`src/rtl/lipsi_uart_loader_if.sv`:
```
`default_nettype none
// ============================================================================
// lipsi_uart_loader_if : UART pin plus instruction-memory write bus and
//                        core-control status of the Lipsi program loader
// Revision: 1.0
// ============================================================================
interface lipsi_uart_loader_if #(
  parameter int ADDR_W = 8
);
  logic              rx_i;
  logic              mem_wr_en_o;
  logic [ADDR_W-1:0] mem_wr_addr_o;
  logic [7:0]        mem_wr_data_o;
  logic              core_hold_o;
  logic              loaded_o;
  logic              error_o;
  logic              busy_o;

  // master: the loader itself; slave: the environment (pin driver, memory, core)
  modport master (
    input  rx_i,
    output mem_wr_en_o, mem_wr_addr_o, mem_wr_data_o,
    output core_hold_o, loaded_o, error_o, busy_o
  );
  modport slave (
    output rx_i,
    input  mem_wr_en_o, mem_wr_addr_o, mem_wr_data_o,
    input  core_hold_o, loaded_o, error_o, busy_o
  );
endinterface
`default_nettype wire

```
`src/rtl/lipsi_uart_loader.sv`:
```
`default_nettype none
// ============================================================================
// lipsi_uart_loader : 8N1 UART receiver plus frame parser that writes a
//                     checksummed program image into Lipsi instruction memory
// Revision: 1.0
// ============================================================================
module lipsi_uart_loader #(
  parameter int          CLKS_PER_BIT = 434,
  parameter int          ADDR_W       = 8,
  parameter logic [7:0]  SYNC_BYTE    = 8'hA5
) (
  input  logic               clock,
  input  logic               reset,
  lipsi_uart_loader_if.master bus
);
  localparam int                CNT_W     = $clog2(CLKS_PER_BIT);
  localparam logic [CNT_W-1:0]  HALF_LAST = CNT_W'(CLKS_PER_BIT / 2 - 1);
  localparam logic [CNT_W-1:0]  BIT_LAST  = CNT_W'(CLKS_PER_BIT - 1);

  typedef enum logic [1:0] {RX_IDLE, RX_START, RX_DATA, RX_STOP} rx_state_t;
  typedef enum logic [1:0] {F_IDLE, F_LEN, F_DATA, F_CHK} frame_state_t;

  logic             sync1, sync2, rx_prev;
  rx_state_t        rx_state;
  logic [CNT_W-1:0] cnt;
  logic [2:0]       bit_idx;
  logic [7:0]       shift;
  logic             rx_valid, rx_ferr;

  frame_state_t      fstate;
  logic [8:0]        remaining;
  logic [7:0]        sum;
  logic [ADDR_W-1:0] wr_ptr;
  logic              mem_wr_en, core_hold, loaded, error, busy;
  logic [ADDR_W-1:0] mem_wr_addr;
  logic [7:0]        mem_wr_data;

  // Receiver: edge-triggered start so a line stuck low after a framing error
  // does not retrigger until it has returned high.
  always_ff @(posedge clock) begin
    if (reset) begin
      sync1    <= 1'b1;
      sync2    <= 1'b1;
      rx_prev  <= 1'b1;
      rx_state <= RX_IDLE;
      cnt      <= '0;
      bit_idx  <= '0;
      shift    <= '0;
      rx_valid <= 1'b0;
      rx_ferr  <= 1'b0;
    end else begin
      sync1    <= bus.rx_i;
      sync2    <= sync1;
      rx_prev  <= sync2;
      rx_valid <= 1'b0;
      rx_ferr  <= 1'b0;
      case (rx_state)
        RX_IDLE: begin
          if (rx_prev && !sync2) begin
            rx_state <= RX_START;
            cnt      <= '0;
          end
        end
        RX_START: begin
          if (cnt == HALF_LAST) begin
            cnt      <= '0;
            bit_idx  <= '0;
            rx_state <= sync2 ? RX_IDLE : RX_DATA;
          end else begin
            cnt <= cnt + 1'b1;
          end
        end
        RX_DATA: begin
          if (cnt == BIT_LAST) begin
            cnt     <= '0;
            shift   <= {sync2, shift[7:1]};
            bit_idx <= bit_idx + 3'd1;
            if (bit_idx == 3'd7) rx_state <= RX_STOP;
          end else begin
            cnt <= cnt + 1'b1;
          end
        end
        default: begin
          if (cnt == BIT_LAST) begin
            cnt      <= '0;
            rx_valid <= sync2;
            rx_ferr  <= !sync2;
            rx_state <= RX_IDLE;
          end else begin
            cnt <= cnt + 1'b1;
          end
        end
      endcase
    end
  end

  always_ff @(posedge clock) begin
    if (reset) begin
      fstate      <= F_IDLE;
      remaining   <= '0;
      sum         <= '0;
      wr_ptr      <= '0;
      mem_wr_en   <= 1'b0;
      mem_wr_addr <= '0;
      mem_wr_data <= '0;
      core_hold   <= 1'b1;
      loaded      <= 1'b0;
      error       <= 1'b0;
      busy        <= 1'b0;
    end else begin
      mem_wr_en <= 1'b0;
      if (fstate != F_IDLE && rx_ferr) begin
        error  <= 1'b1;
        busy   <= 1'b0;
        fstate <= F_IDLE;
      end else if (rx_valid) begin
        case (fstate)
          F_IDLE: begin
            if (shift == SYNC_BYTE) begin
              busy        <= 1'b1;
              core_hold   <= 1'b1;
              loaded      <= 1'b0;
              error       <= 1'b0;
              mem_wr_addr <= '0;
              wr_ptr      <= '0;
              sum         <= '0;
              fstate      <= F_LEN;
            end
          end
          F_LEN: begin
            remaining <= (shift == 8'd0) ? 9'd256 : {1'b0, shift};
            fstate    <= F_DATA;
          end
          F_DATA: begin
            mem_wr_en   <= 1'b1;
            mem_wr_data <= shift;
            mem_wr_addr <= wr_ptr;
            wr_ptr      <= wr_ptr + 1'b1;
            sum         <= sum + shift;
            remaining   <= remaining - 9'd1;
            if (remaining == 9'd1) fstate <= F_CHK;
          end
          default: begin
            if (8'(sum + shift) == 8'd0) begin
              loaded    <= 1'b1;
              core_hold <= 1'b0;
            end else begin
              error <= 1'b1;
            end
            busy   <= 1'b0;
            fstate <= F_IDLE;
          end
        endcase
      end
    end
  end

  assign bus.mem_wr_en_o   = mem_wr_en;
  assign bus.mem_wr_addr_o = mem_wr_addr;
  assign bus.mem_wr_data_o = mem_wr_data;
  assign bus.core_hold_o   = core_hold;
  assign bus.loaded_o      = loaded;
  assign bus.error_o       = error;
  assign bus.busy_o        = busy;
endmodule
`default_nettype wire

```
`src/flat_wrapper.sv`:
```
// flat-port wrapper written by rule: the top's interface ports become plain ports
module lipsi_uart_loader_flat 
#(
  parameter int          CLKS_PER_BIT = 434,
  parameter int          ADDR_W       = 8,
  parameter logic [7:0]  SYNC_BYTE    = 8'hA5
)
  (clock, reset, bus_rx_i, bus_mem_wr_en_o, bus_mem_wr_addr_o, bus_mem_wr_data_o, bus_core_hold_o, bus_loaded_o, bus_error_o, bus_busy_o);
  lipsi_uart_loader_if #(.ADDR_W(ADDR_W)) bus_i ();
  input  logic clock;
  input  logic reset;
  input wire logic [$bits(bus_i.rx_i)-1:0] bus_rx_i;
  output wire logic [$bits(bus_i.mem_wr_en_o)-1:0] bus_mem_wr_en_o;
  output wire logic [$bits(bus_i.mem_wr_addr_o)-1:0] bus_mem_wr_addr_o;
  output wire logic [$bits(bus_i.mem_wr_data_o)-1:0] bus_mem_wr_data_o;
  output wire logic [$bits(bus_i.core_hold_o)-1:0] bus_core_hold_o;
  output wire logic [$bits(bus_i.loaded_o)-1:0] bus_loaded_o;
  output wire logic [$bits(bus_i.error_o)-1:0] bus_error_o;
  output wire logic [$bits(bus_i.busy_o)-1:0] bus_busy_o;
  assign bus_i.rx_i = bus_rx_i;
  assign bus_mem_wr_en_o = bus_i.mem_wr_en_o;
  assign bus_mem_wr_addr_o = bus_i.mem_wr_addr_o;
  assign bus_mem_wr_data_o = bus_i.mem_wr_data_o;
  assign bus_core_hold_o = bus_i.core_hold_o;
  assign bus_loaded_o = bus_i.loaded_o;
  assign bus_error_o = bus_i.error_o;
  assign bus_busy_o = bus_i.busy_o;
  lipsi_uart_loader #(.CLKS_PER_BIT(CLKS_PER_BIT), .ADDR_W(ADDR_W), .SYNC_BYTE(SYNC_BYTE)) u_core (.clock(clock), .reset(reset), .bus(bus_i));
endmodule
```
`config.mk`:
```
export PLATFORM = asap7
export DESIGN_NAME = lipsi_uart_loader_flat
export DESIGN_NICKNAME = d
export VERILOG_FILES = /design/src/rtl/lipsi_uart_loader_if.sv /design/src/rtl/lipsi_uart_loader.sv /design/src/flat_wrapper.sv
export SDC_FILE = /design/constraint.sdc
export NUM_CORES = 1
export LEC_CHECK = 0
export ABC_AREA = 1
export CORE_ASPECT_RATIO = 0.7
export CORE_MARGIN = 1.2
export CORE_UTILIZATION = 50
export CORNER = BC
export DETAILED_ROUTE_END_ITERATION = 8
export DONT_BUFFER_PORTS = 1
export PLACE_DENSITY = 0.68
export SYNTH_ARGS = -nofsm -noshare
export SYNTH_HDL_FRONTEND = slang
export SYNTH_SLANG_ARGS = --single-unit
```
`constraint.sdc`:
```
# times in ps, capacitances in fF
create_clock -name clock -period 295 [get_ports clock]
set_clock_uncertainty 10 [all_clocks]
set_input_delay 44.25 -clock clock [delete_from_list [all_inputs] [get_ports clock]]
set_output_delay 44.25 -clock clock [all_outputs]
set_load 0.5 [all_outputs]
```
# Yosys cells after proc, flatten, opt, wreduce, memory -nomap -nowiden
# Cells that the tools add are included.
classes:
  eq_ne: 18
  n_addsub: 5
  reduce_logical: 28
  n_shift: 0
  n_lt_le_gt_ge: 0
  div: 0
  muxes: 35
  n_mul: 0
  n_bitwise: 4
op_table:
  columns: ["op", "count"]
  rows:
  - ["$pmux 8 s2", 3]
  - ["$mux 9", 4]
  - ["$pmux 9 s2", 2]
  - ["$logic_not 8->1", 2]
  - ["$mux 2", 8]
  - ["$reduce_and 3->1", 5]
  - ["$ne 2x1->1 const B", 7]
  - ["$pmux 2 s3", 2]
  - ["$reduce_bool 2->1", 6]
  - ["$reduce_and 5->1", 2]
  - ["$add 9x1->9 const B", 1]
  - ["$eq 9x1->1 const B", 1]
  - ["$eq 9x8->1 const B", 1]
  - ["$eq 9x9->1 const B", 1]
  - ["$sub 9x1->9 const B", 1]
  - ["$add 8x1->8 const B", 1]
  - ["$add 8x8->8", 1]
  - ["$eq 8x8->1 const B", 1]
  - ["$mux 1", 8]
  - ["$mux 8", 1]
  - ["$pmux 1 s2", 4]
  - ["$reduce_and 4->1", 2]
  - ["$mux 3", 2]
  - ["$pmux 3 s2", 1]
  - ["15 further kinds", 23]
totals:
  inputBits: 3
  reg_bits: 75
  ramBits: 0
  latchBits: 0
  output_inout_bits: 21
  mem_bits_ro: 0
  n_memories: 0

# Longest topological paths before layout
# Gate-level depths: netlist (run 1).
depth:
  depth_word: 6
  depth_mapped: 13
  mapped_depth_nobuf: 12

# Least setup slack after synthesis (run 1)
# Ideal clock, no wire load.
synth_timing:
  path_type: "reg2reg"
  startpoint: "register u_core.shift[0]"
  endpoint: "register u_core.core_hold (netlist: u_core.bus.core_hold_o)"
  stages_incl_launch_ff: 12
  t_arrival_ps: 219.5
  slack_ps: 50.3
  cell_sequence: "DFFHQNx1 NOR2x2 FAx1 AND2x2 OAI21x1 INVx1 OAI21x1 NOR2x1 NAND2x1 NOR2x1 AO21x1 NAND2x1"
synth_via:
  elab_chain_cells: 4
synth_lines:
  columns: ["element", "line", "text"]
  rows:
  - ["start: declaration", "lipsi_uart_loader.sv:27", "logic [7:0] shift;"]
  - ["start signal: assignment", "lipsi_uart_loader.sv:76", "shift <= {sync2, shift[7:1]};"]
  - ["$add 8x8->8", "lipsi_uart_loader.sv:144", "if (8'(sum + shift) == 8'd0) begin"]
  - ["$logic_not 8->1", "lipsi_uart_loader.sv:144", null]
  - ["$reduce_bool 2->1 (no source line)", null, null]
  - ["$reduce_and 5->1 (no source line) (*)", null, null]
  - ["end signal: assignment", "lipsi_uart_loader.sv:106", "core_hold <= 1'b1;"]
  - ["end signal: assignment", "lipsi_uart_loader.sv:121", "core_hold <= 1'b1;"]
  - ["end signal: assignment", "lipsi_uart_loader.sv:146", "core_hold <= 1'b0;"]
  - ["end: declaration", "lipsi_uart_loader.sv:34", "logic mem_wr_en, core_hold, loaded, error, busy;"]
# Every way passes the cells marked *; elsewhere a longest branch is shown, timed or not.
# A chain may end at the register's enable or synchronous reset.

# Worst setup path after layout (run 1)
layout_timing:
  startpoint: "register u_core.shift[1]"
  endpoint: "register u_core.core_hold (netlist: u_core.bus.core_hold_o)"
# The elaborated chain is that of the path after synthesis.

==> results of run 1 <==
## state kept, by name, indices dropped and copies added (netlist names), 2 cells and up
register,count
u_core.fstate,2
u_core.cnt,9
u_core.remaining,9
u_core.wr_ptr,8
u_core.bus.mem_wr_addr_o,8
u_core.rx_state,2
u_core.bit_idx,3
u_core.sum,8
u_core.shift,8
u_core.bus.mem_wr_data_o,8
## synth_stat cells, types with 2 or more instances
cell,number
OA211x2,5
NAND3x1,5
AO22x1,3
NOR2x2,6
AND4x1,2
INVx2,6
AND3x1,21
OAI21x1,13
BUFx2,10
XNOR2x2,6
OA21x2,53
XOR2x2,19
DFFHQNx1,75
OAI22x1,3
OR4x1,9
AND2x2,18
AOI211x1,6
BUFx6f,5
OR5x1,2
OR2x2,2
NAND2x2,3
NAND2x1,53
AO21x1,24
AOI21x1,27
INVx1,86
NOR2x1,52
## kinds of logic (layout without fill, tap and decap cells)
group,Yosys count,after routing,synth area share
and+or+nand+nor,177,177,0.263
AOI/OAI and AO/OA,136,136,0.235
buffers and inverters,110,120,0.0913
DFF,75,75,0.342
xor gates and xnor gates,26,26,0.0655
adders and majority gates,1,1,0.00320
## power groups by stage
stage / sequential (mW) / clock, mW / combinational [mW]
2_1_floorplan: 0.406 / 0 / 0.0435
3_3_place_gp: 0.407 / 0 / 0.0427
3_5_place_dp: 0.407 / 0 / 0.0429
4_1_cts: 0.392 / 0.260 / 0.0461
5_1_grt: 0.392 / 0.271 / 0.0482
6_report: 0.392 / 0.256 / 0.0460
## routing by layer
| layer | global-route usage | routed length [µm] | part of all wire |
|---|---|---|---|
| M2 | 0.192 | 502 | 0.46 |
| M3 | 0.135 | 482 | 0.44 |
| M4 | 0.0254 | 90 | 0.082 |
| M5 | 0.0119 | 17 | 0.016 |
| M6 | 0 | 0 | 0 |
| M7 | 0 | 0 | 0 |
## worst max-delay path: stages, from the launching register on
cell      delay, ps
DFFHQNx1         62
INVx5            12
FAx1             57
AND2x2           21
OAI21x1           7
INVx1            11
OAI21x1           7
NOR2x1            9
NAND2x1          11
NOR2x1           11
AO21x1           19
NAND2x1           8
## repair_timing
item                      CTS  global route
resized for setup           0             0
hold buffers                4             0
setup buffers               0             0
hold endpoints to repair   14             0
## stage by stage
stage	cells	total power, mW
2_1_floorplan	525	0.450
3_3_place_gp	583	0.449
3_5_place_dp	583	0.450
4_1_cts	603	0.698
5_1_grt	603	0.711
6_report	603	0.694
## worst max-delay path by stage
stage | start | to | slack, ps | depth (start not counted)
floorplan | u_core.shift[0] | u_core.bus.core_hold_o | 50 | 11
global placement | u_core.shift[1] | u_core.bus.core_hold_o | 42 | 11
detailed placement | u_core.shift[1] | u_core.bus.core_hold_o | 38 | 11
CTS | u_core.shift[1] | u_core.bus.core_hold_o | 38 | 11
global route | u_core.shift[1] | u_core.bus.core_hold_o | 27 | 11
finish | u_core.shift[1] | u_core.bus.core_hold_o | 38 | 11
## area by class of cell
cell class                      count  area share
Tap cell                           68      0.0297
Clock buffer                       13      0.0212
Clock inverter                      3     0.00371
Sequential cell                    75       0.327
Multi-Input combinational cell    340       0.542
Timing Repair Buffer               10      0.0122
Inverter                           94      0.0642
==> results.toml, run 1 <==
[yosys]
synth_warnings = 1
syn_area_um2 = 63.9
syn_nets = 529
synth.largest_area_cell = "DFFHQNx1"
postSynthAreaPerCell_um2 = 0.122
syn_inst = 525
async_flop_share = 0
seq_area_frac_synth = 0.342
ys_ff_latch = 75
netlist.area_leader.share = 0.342
yosysUniqueCellTypes = 37
ys_top_cells_by_area = "DFFHQNx1 34%, OA21x2 8.5%, NAND2x1 7.3%"
ys.flop_type = "DFFHQNx1"

[setup_path]
ff2ff_setup_slack_ps = 38
ff2ff_path_depth = 11
worstReg2RegStart = "u_core.shift[1]"
cp_max_fo = 5
required_ps = 322
crit_arrival_ps = 284
path_class = "register to register"
startpoint_type = "register"
worstSetupEndpointType = "register"
r2r-end = "u_core.bus.core_hold_o"

[layout]
mostFrequentLayoutCell = "INVx1"
drive_gt1_frac = 0.277
final-seq-area_um2 = 21.9
n_antenna_cell = 0
final_util = 0.541
nFillCells = 639
final_cell_area_um2 = 66.8
multi_input_area_um2 = 36.2
areaGrowthSynthToFinish_pct = 4.57
layout_common_cells = "86 x INVx1, 75 x DFFHQNx1, 53 x OA21x2, 53 x NAND2x1, 52 x NOR2x1"
nNetsFinal = 534

[pwr]
powerDensity_mw_per_mm2 = 10400
power_switching_uw = 169
vdd_drop_max_uv = 2910
comb_power_share = 0.066
power_frac_clock = 0.369
p_seq_frac = 0.565
swShare = 0.244
power.internal_uw = 525
power_leakage_nw = 44.2

[drt]
post-route-drc-count = 0
wl_per_cell_um = 1.81
vias = 4078
drtIter0Drc = 59
ant_nets = 0
vias_per_cell = 6.76
wirelength_um = 1090
dr.pass1.iters = 2

[timing]
period_share = 0.870
worst_slew_pin_slew_ps = 81.1
rsz0062_at_grt = "false"
maxSlewViolCount = 0
min_period_ps = 257
fmax_mhz = 3900
tns_ps = 0
hold_viol_final = 0
fin_hold_ws_ps = 9.85
slew_headroom = 0.747
finalSetupViolations = 0
setup_ws_ps = 38.4

[place]
dp_slack_ps = 37.8
io_buffers = 0
hpwl_um = 822
place_congestion = 0.515
place_area_um2 = 64.8

[hold_path]
min_path_cells = 2
hp-start = "reset"
holdCritPathClass = "primary input to register"
holdPathEnd = "u_core.remaining[3]"

[floorplanning]
dieArea_um2 = 189
start_util = 0.517
die_h_um = 11.9
ios = 24
core_area_um2 = 123
num_rows = 34
die_w_um = 15.9

[clock_network]
clockBufferDepth = 2
cts.htree.levels = 3
clock_latency_ps = 48
ctsRootBufferMaster = "BUFx4"
cts_num_sinks = 75
cts_tree = "done"
clkTransAtPathRegs_ps = 19
numCtsBuffers = 9

[grt]
overflow = 0
grt_max_degree = 24
grt_pass1_wl_um = 1810
grt_use_total = 0.0747
grt_pass1_vias = 3839

[run_status]
status = "completed"

[flow_run]
cap_violations = 0
No activity file was read; power rests on OpenSTA's default activity.
==> run 2, diff against run 1 <==
Settings changed: MAX_ROUTING_LAYER set to M5.
==> results.toml, run 2 (synthesis gave the netlist of run 1 again) <==
[pwr]
comb_power_share = 0.063
powerDensity_mw_per_mm2 = 10900
p_seq_frac = 0.537
vdd_drop_max_uv = 3180
power_switching_uw = 169
power_uw = 729
power_frac_clock = 0.399
power_leakage_nw = 44.6
swShare = 0.231
power.internal_uw = 560

[drt]
vias_per_cell = 6.84
wl_m2_um = 523
wirelength_um = 1090
wl_m3_um = 467
wl_m4_um = 78
wl_per_cell_um = 1.81
drtIter0Drc = 115
post-route-drc-count = 0
dr.pass1.iters = 3
vias = 4115
ant_nets = 0

[clock_network]
cts.htree.levels = 3
numCtsBuffers = 9
clock_latency_ps = 47
cts_repair_resize_count = 0
clkTransAtPathRegs_ps = 19
clockBufferDepth = 2
cts_setup_buffers = 0
ctsRootBufferMaster = "BUFx4"
cts_num_sinks = 75
cts_tree = "done"
hold_buffers = 4

[grt]
grt_max_degree = 26
overflow = 0
grt_pass1_vias = 3736
grt_use_total = 0.0964
grt_pass1_wl_um = 1780

[hold_path]
holdCritPathClass = "primary input to register"
min_path_cells = 2

[timing]
maxSlewViolCount = 0
finalSetupViolations = 0
rsz0062_at_grt = "false"
setup_ws_ps = 39.1
min_period_ps = 256
period_share = 0.868
fin_hold_ws_ps = 8.86
worst_slew_pin_slew_ps = 108
fmax_mhz = 3910
slew_headroom = 0.662
tns_ps = 0
hold_viol_final = 0

[layout]
nNetsFinal = 534
reg_top3 = "u_core.cnt (9), u_core.remaining (9)"
drive_gt1_frac = 0.275
nFillCells = 641
mostFrequentLayoutCell = "INVx1"
final_util = 0.544
n_antenna_cell = 0
areaGrowthSynthToFinish_pct = 5.04
layout_common_cells = "86 x INVx1, 75 x DFFHQNx1, 53 x OA21x2, 53 x NAND2x1, 52 x NOR2x1"

[floorplanning]
die_h_um = 11.9
core_area_um2 = 123
dieArea_um2 = 189
die_w_um = 15.9
ios = 24
num_rows = 34
start_util = 0.517

[setup_path]
required_ps = 322
crit_arrival_ps = 283
path_class = "register to register"
ff2ff_path_depth = 11
cp_max_fo = 5
startpoint_type = "register"
worstSetupEndpointType = "register"

[flow_run]
cap_violations = 0

[place]
dp_slack_ps = 39.6
io_buffers = 0
hpwl_um = 819
place_congestion = 0.571

[run_status]
status = "completed"
-- run 2: area by class of cell --
cell class / count / area (µm²) / area share
clock inverter: 2 / 0.175 / 0.00261
tap: 68 / 1.98 / 0.0296
sequential: 75 / 21.9 / 0.326
timing repair buffer: 10 / 0.875 / 0.0130
multi-input combinational: 340 / 36.2 / 0.539
clock buffer: 13 / 1.74 / 0.0259
inverter: 94 / 4.29 / 0.0639
-- run 2: routing by layer --
| metal | vias up | track usage | share of wire |
|---|---|---|---|
| M2 | 2254 | 0.194 | 0.48 |
| M7 | - | - | 0 |
| M4 | 21 | 0.0235 | 0.072 |
| M5 | 0 | 0.0150 | 0.017 |
| M1 | 1690 | - | - |
| M3 | 150 | 0.129 | 0.43 |
| M6 | 0 | - | 0 |
-- run 2: worst max-delay path: stages, from the launching register on --
cell and delay, ps:
DFFHQNx1 62, INVx5 12, FAx1 56, AND2x2 21, OAI21x1 8, INVx1 11
OAI21x1 7, NOR2x1 9, NAND2x1 11, NOR2x1 11, AO21x1 19, NAND2x1 8
-- run 2: final timing paths --
kind	start	endpoint	slack, ps
min	reset	u_core.remaining[3]	9
max	u_core.shift[1]	u_core.bus.core_hold_o	39
min reg2reg	u_core.sync1	u_core.sync2	21
max reg2reg	u_core.shift[1]	u_core.bus.core_hold_o	39
-- run 2: metrics by stage --
step / instance area [µm²] / instances
2_1_floorplan: 63.9 / 525
6_report: 67.1 / 602
3_5_place_dp: 64.9 / 583
5_1_grt: 67.1 / 602
4_1_cts: 67.1 / 602
3_3_place_gp: 64.9 / 583
-- run 2: power groups by stage --
stage / sequential [mW] / combinational (mW) / clock (mW)
after floorplan: 0.406 / 0.0435 / 0
after global placement: 0.407 / 0.0431 / 0
after detailed placement: 0.407 / 0.0434 / 0
after CTS: 0.392 / 0.0467 / 0.295
after global routing: 0.392 / 0.0487 / 0.306
final: 0.392 / 0.0463 / 0.291
==> run 3, diff against run 2 <==
Settings changed: RECOVER_POWER set to 25.
==> results.toml, run 3 (synthesis gave the netlist of run 1 again) <==
[timing]
fmax_mhz = 3850
fin_hold_ws_ps = 8.86
min_period_ps = 260
finalSetupViolations = 0
rsz0062_at_grt = "false"
period_share = 0.881
slew_headroom = 0.664
maxSlewViolCount = 0
hold_viol_final = 0
tns_ps = 0
worst_slew_pin_slew_ps = 108

[layout]
nNetsFinal = 534
mostFrequentLayoutCell = "INVx1"
drive_gt1_frac = 0.273
layout_common_cells = "87 x INVx1, 75 x DFFHQNx1, 53 x OA21x2, 53 x NAND2x1, 52 x NOR2x1"
areaGrowthSynthToFinish_pct = 5.00
n_antenna_cell = 0
nFillCells = 643
reg_top3 = "u_core.cnt (9), u_core.remaining (9)"
multi_input_area_um2 = 36.2
final-seq-area_um2 = 21.9

[setup_path]
critPathTopFamily = "simple AND/OR/NAND/NOR gates"
ff2ff_path_depth = 7
critical-path-slowest-cell = "DFFHQNx1"
worstSetupEndpointType = "register"
path_class = "register to register"
critPathBufInv = 2
cp_max_fo = 16
crit_chain = "INVx1 > NOR2x1 > AND2x2 > INVx1 > NOR2x1 > AO21x1 > AND2x2"
ff2ff_setup_slack_ps = 35
crit_arrival_ps = 297
worstReg2RegStart = "u_core.fstate[0]"
startpoint_type = "register"
max_stage_delay_ps = 50
r2r-end = "u_core.sum[4]"
required_ps = 332

[grt]
grt_pass1_wl_um = 1780
grt_use_total = 0.0964
overflow = 0
grt_max_degree = 26
grt_pass1_vias = 3736

[flow_run]
cap_violations = 0

[drt]
post-route-drc-count = 0
vias_per_cell = 6.84
drtIter0Drc = 115
wl_m4_um = 78
dr.pass1.iters = 3
ant_nets = 0
wl_m3_um = 467
wl_m2_um = 523
vias = 4115
wl_per_cell_um = 1.81
wirelength_um = 1090

[pwr]
power.internal_uw = 560
power_frac_clock = 0.399
powerDensity_mw_per_mm2 = 10900
comb_power_share = 0.063
power_switching_uw = 169
swShare = 0.232
vdd_drop_max_uv = 3180
power_leakage_nw = 44.6
p_seq_frac = 0.538

[floorplanning]
die_h_um = 11.9
ios = 24
die_w_um = 15.9
num_rows = 34
start_util = 0.517
core_area_um2 = 123
dieArea_um2 = 189

[clock_network]
clock_latency_ps = 47
ctsRootBufferMaster = "BUFx4"
cts_num_sinks = 75
cts_repair_resize_count = 0
clkTransAtPathRegs_ps = 19
clockBufferDepth = 2
numCtsBuffers = 9
cts_tree = "done"
cts.htree.levels = 3

[place]
place_congestion = 0.571
hpwl_um = 819
io_buffers = 0

[hold_path]
holdPathEnd = "u_core.remaining[3]"
min_path_cells = 2
holdCritPathClass = "primary input to register"
hp-start = "reset"

[run_status]
status = "completed"
==> run 3: cell types whose count changed in the layout (fill, tap and decap cells not counted) <==
cell / before / now
INVx1: 86 / 87
BUFx3: 5 / 4
BUFx2: 4 / 5
INVx2: 6 / 5
==> run 3: repair_timing <==
| item | 4_1_cts | 5_1_grt |
|---|---|---|
| endpoints found under the hold margin | 14 | 0 |
| setup buffers | 0 | 0 |
| hold buffers | 4 | 0 |
==> run 3: worst register-to-register path, stage by stage, from the launching register on <==
cell	delay (ps)
DFFHQNx1	50
INVx1	25
NOR2x1	36
AND2x2	43
INVx1	46
NOR2x1	18
AO21x1	18
AND2x2	15
==> run 3: per-stage QoR <==
step	instance area, µm²	setup slack [ps]	instances	total power, mW	util
global placement	64.9	43.3	583	0.450	0.526
detailed placement	64.9	39.6	583	0.450	0.526
finish	67.1	35.0	602	0.729	0.543
floorplan	63.9	50.3	525	0.450	-
global route	67.1	24.0	602	0.746	0.543
CTS	67.1	40.5	602	0.734	0.544
==> run 3: area by class of cell <==
| cell class | instances | share of cell area |
|---|---|---|
| clock inverters | 2 | 0.00261 |
| multi-input cells | 340 | 0.539 |
| well taps | 68 | 0.0296 |
| clock buffers | 13 | 0.0259 |
| flip-flops and latches | 75 | 0.326 |
| repair buffers | 10 | 0.0128 |
| inverters | 94 | 0.0637 |
==> run 3: power groups by stage <==
stage	registers, mW	clock network [mW]	logic [mW]
finish	0.392	0.291	0.0462
global route	0.392	0.306	0.0485
CTS	0.392	0.295	0.0467
detailed placement	0.407	0	0.0434
global placement	0.407	0	0.0431
floorplan	0.406	0	0.0435
==> run 3: routing by layer <==
layer	GRT usage	vias up	part of all wire
M7	-	-	0
M3	0.129	150	0.43
M1	-	1690	-
M6	-	0	0
M5	0.0150	0	0.017
M2	0.194	2254	0.48
M4	0.0235	21	0.072
==> run 3: worst max-delay path by stage <==
stage | start | end | slack [ps] | depth (start not counted)
3_3_place_gp | u_core.shift[1] | u_core.bus.core_hold_o | 43 | 11
5_1_grt | u_core.fstate[0] | u_core.sum[4] | 24 | 7
3_5_place_dp | u_core.shift[1] | u_core.bus.core_hold_o | 40 | 11
2_1_floorplan | u_core.shift[0] | u_core.bus.core_hold_o | 50 | 11
4_1_cts | u_core.shift[1] | u_core.bus.core_hold_o | 41 | 11
6_report | u_core.fstate[0] | u_core.sum[4] | 35 | 7
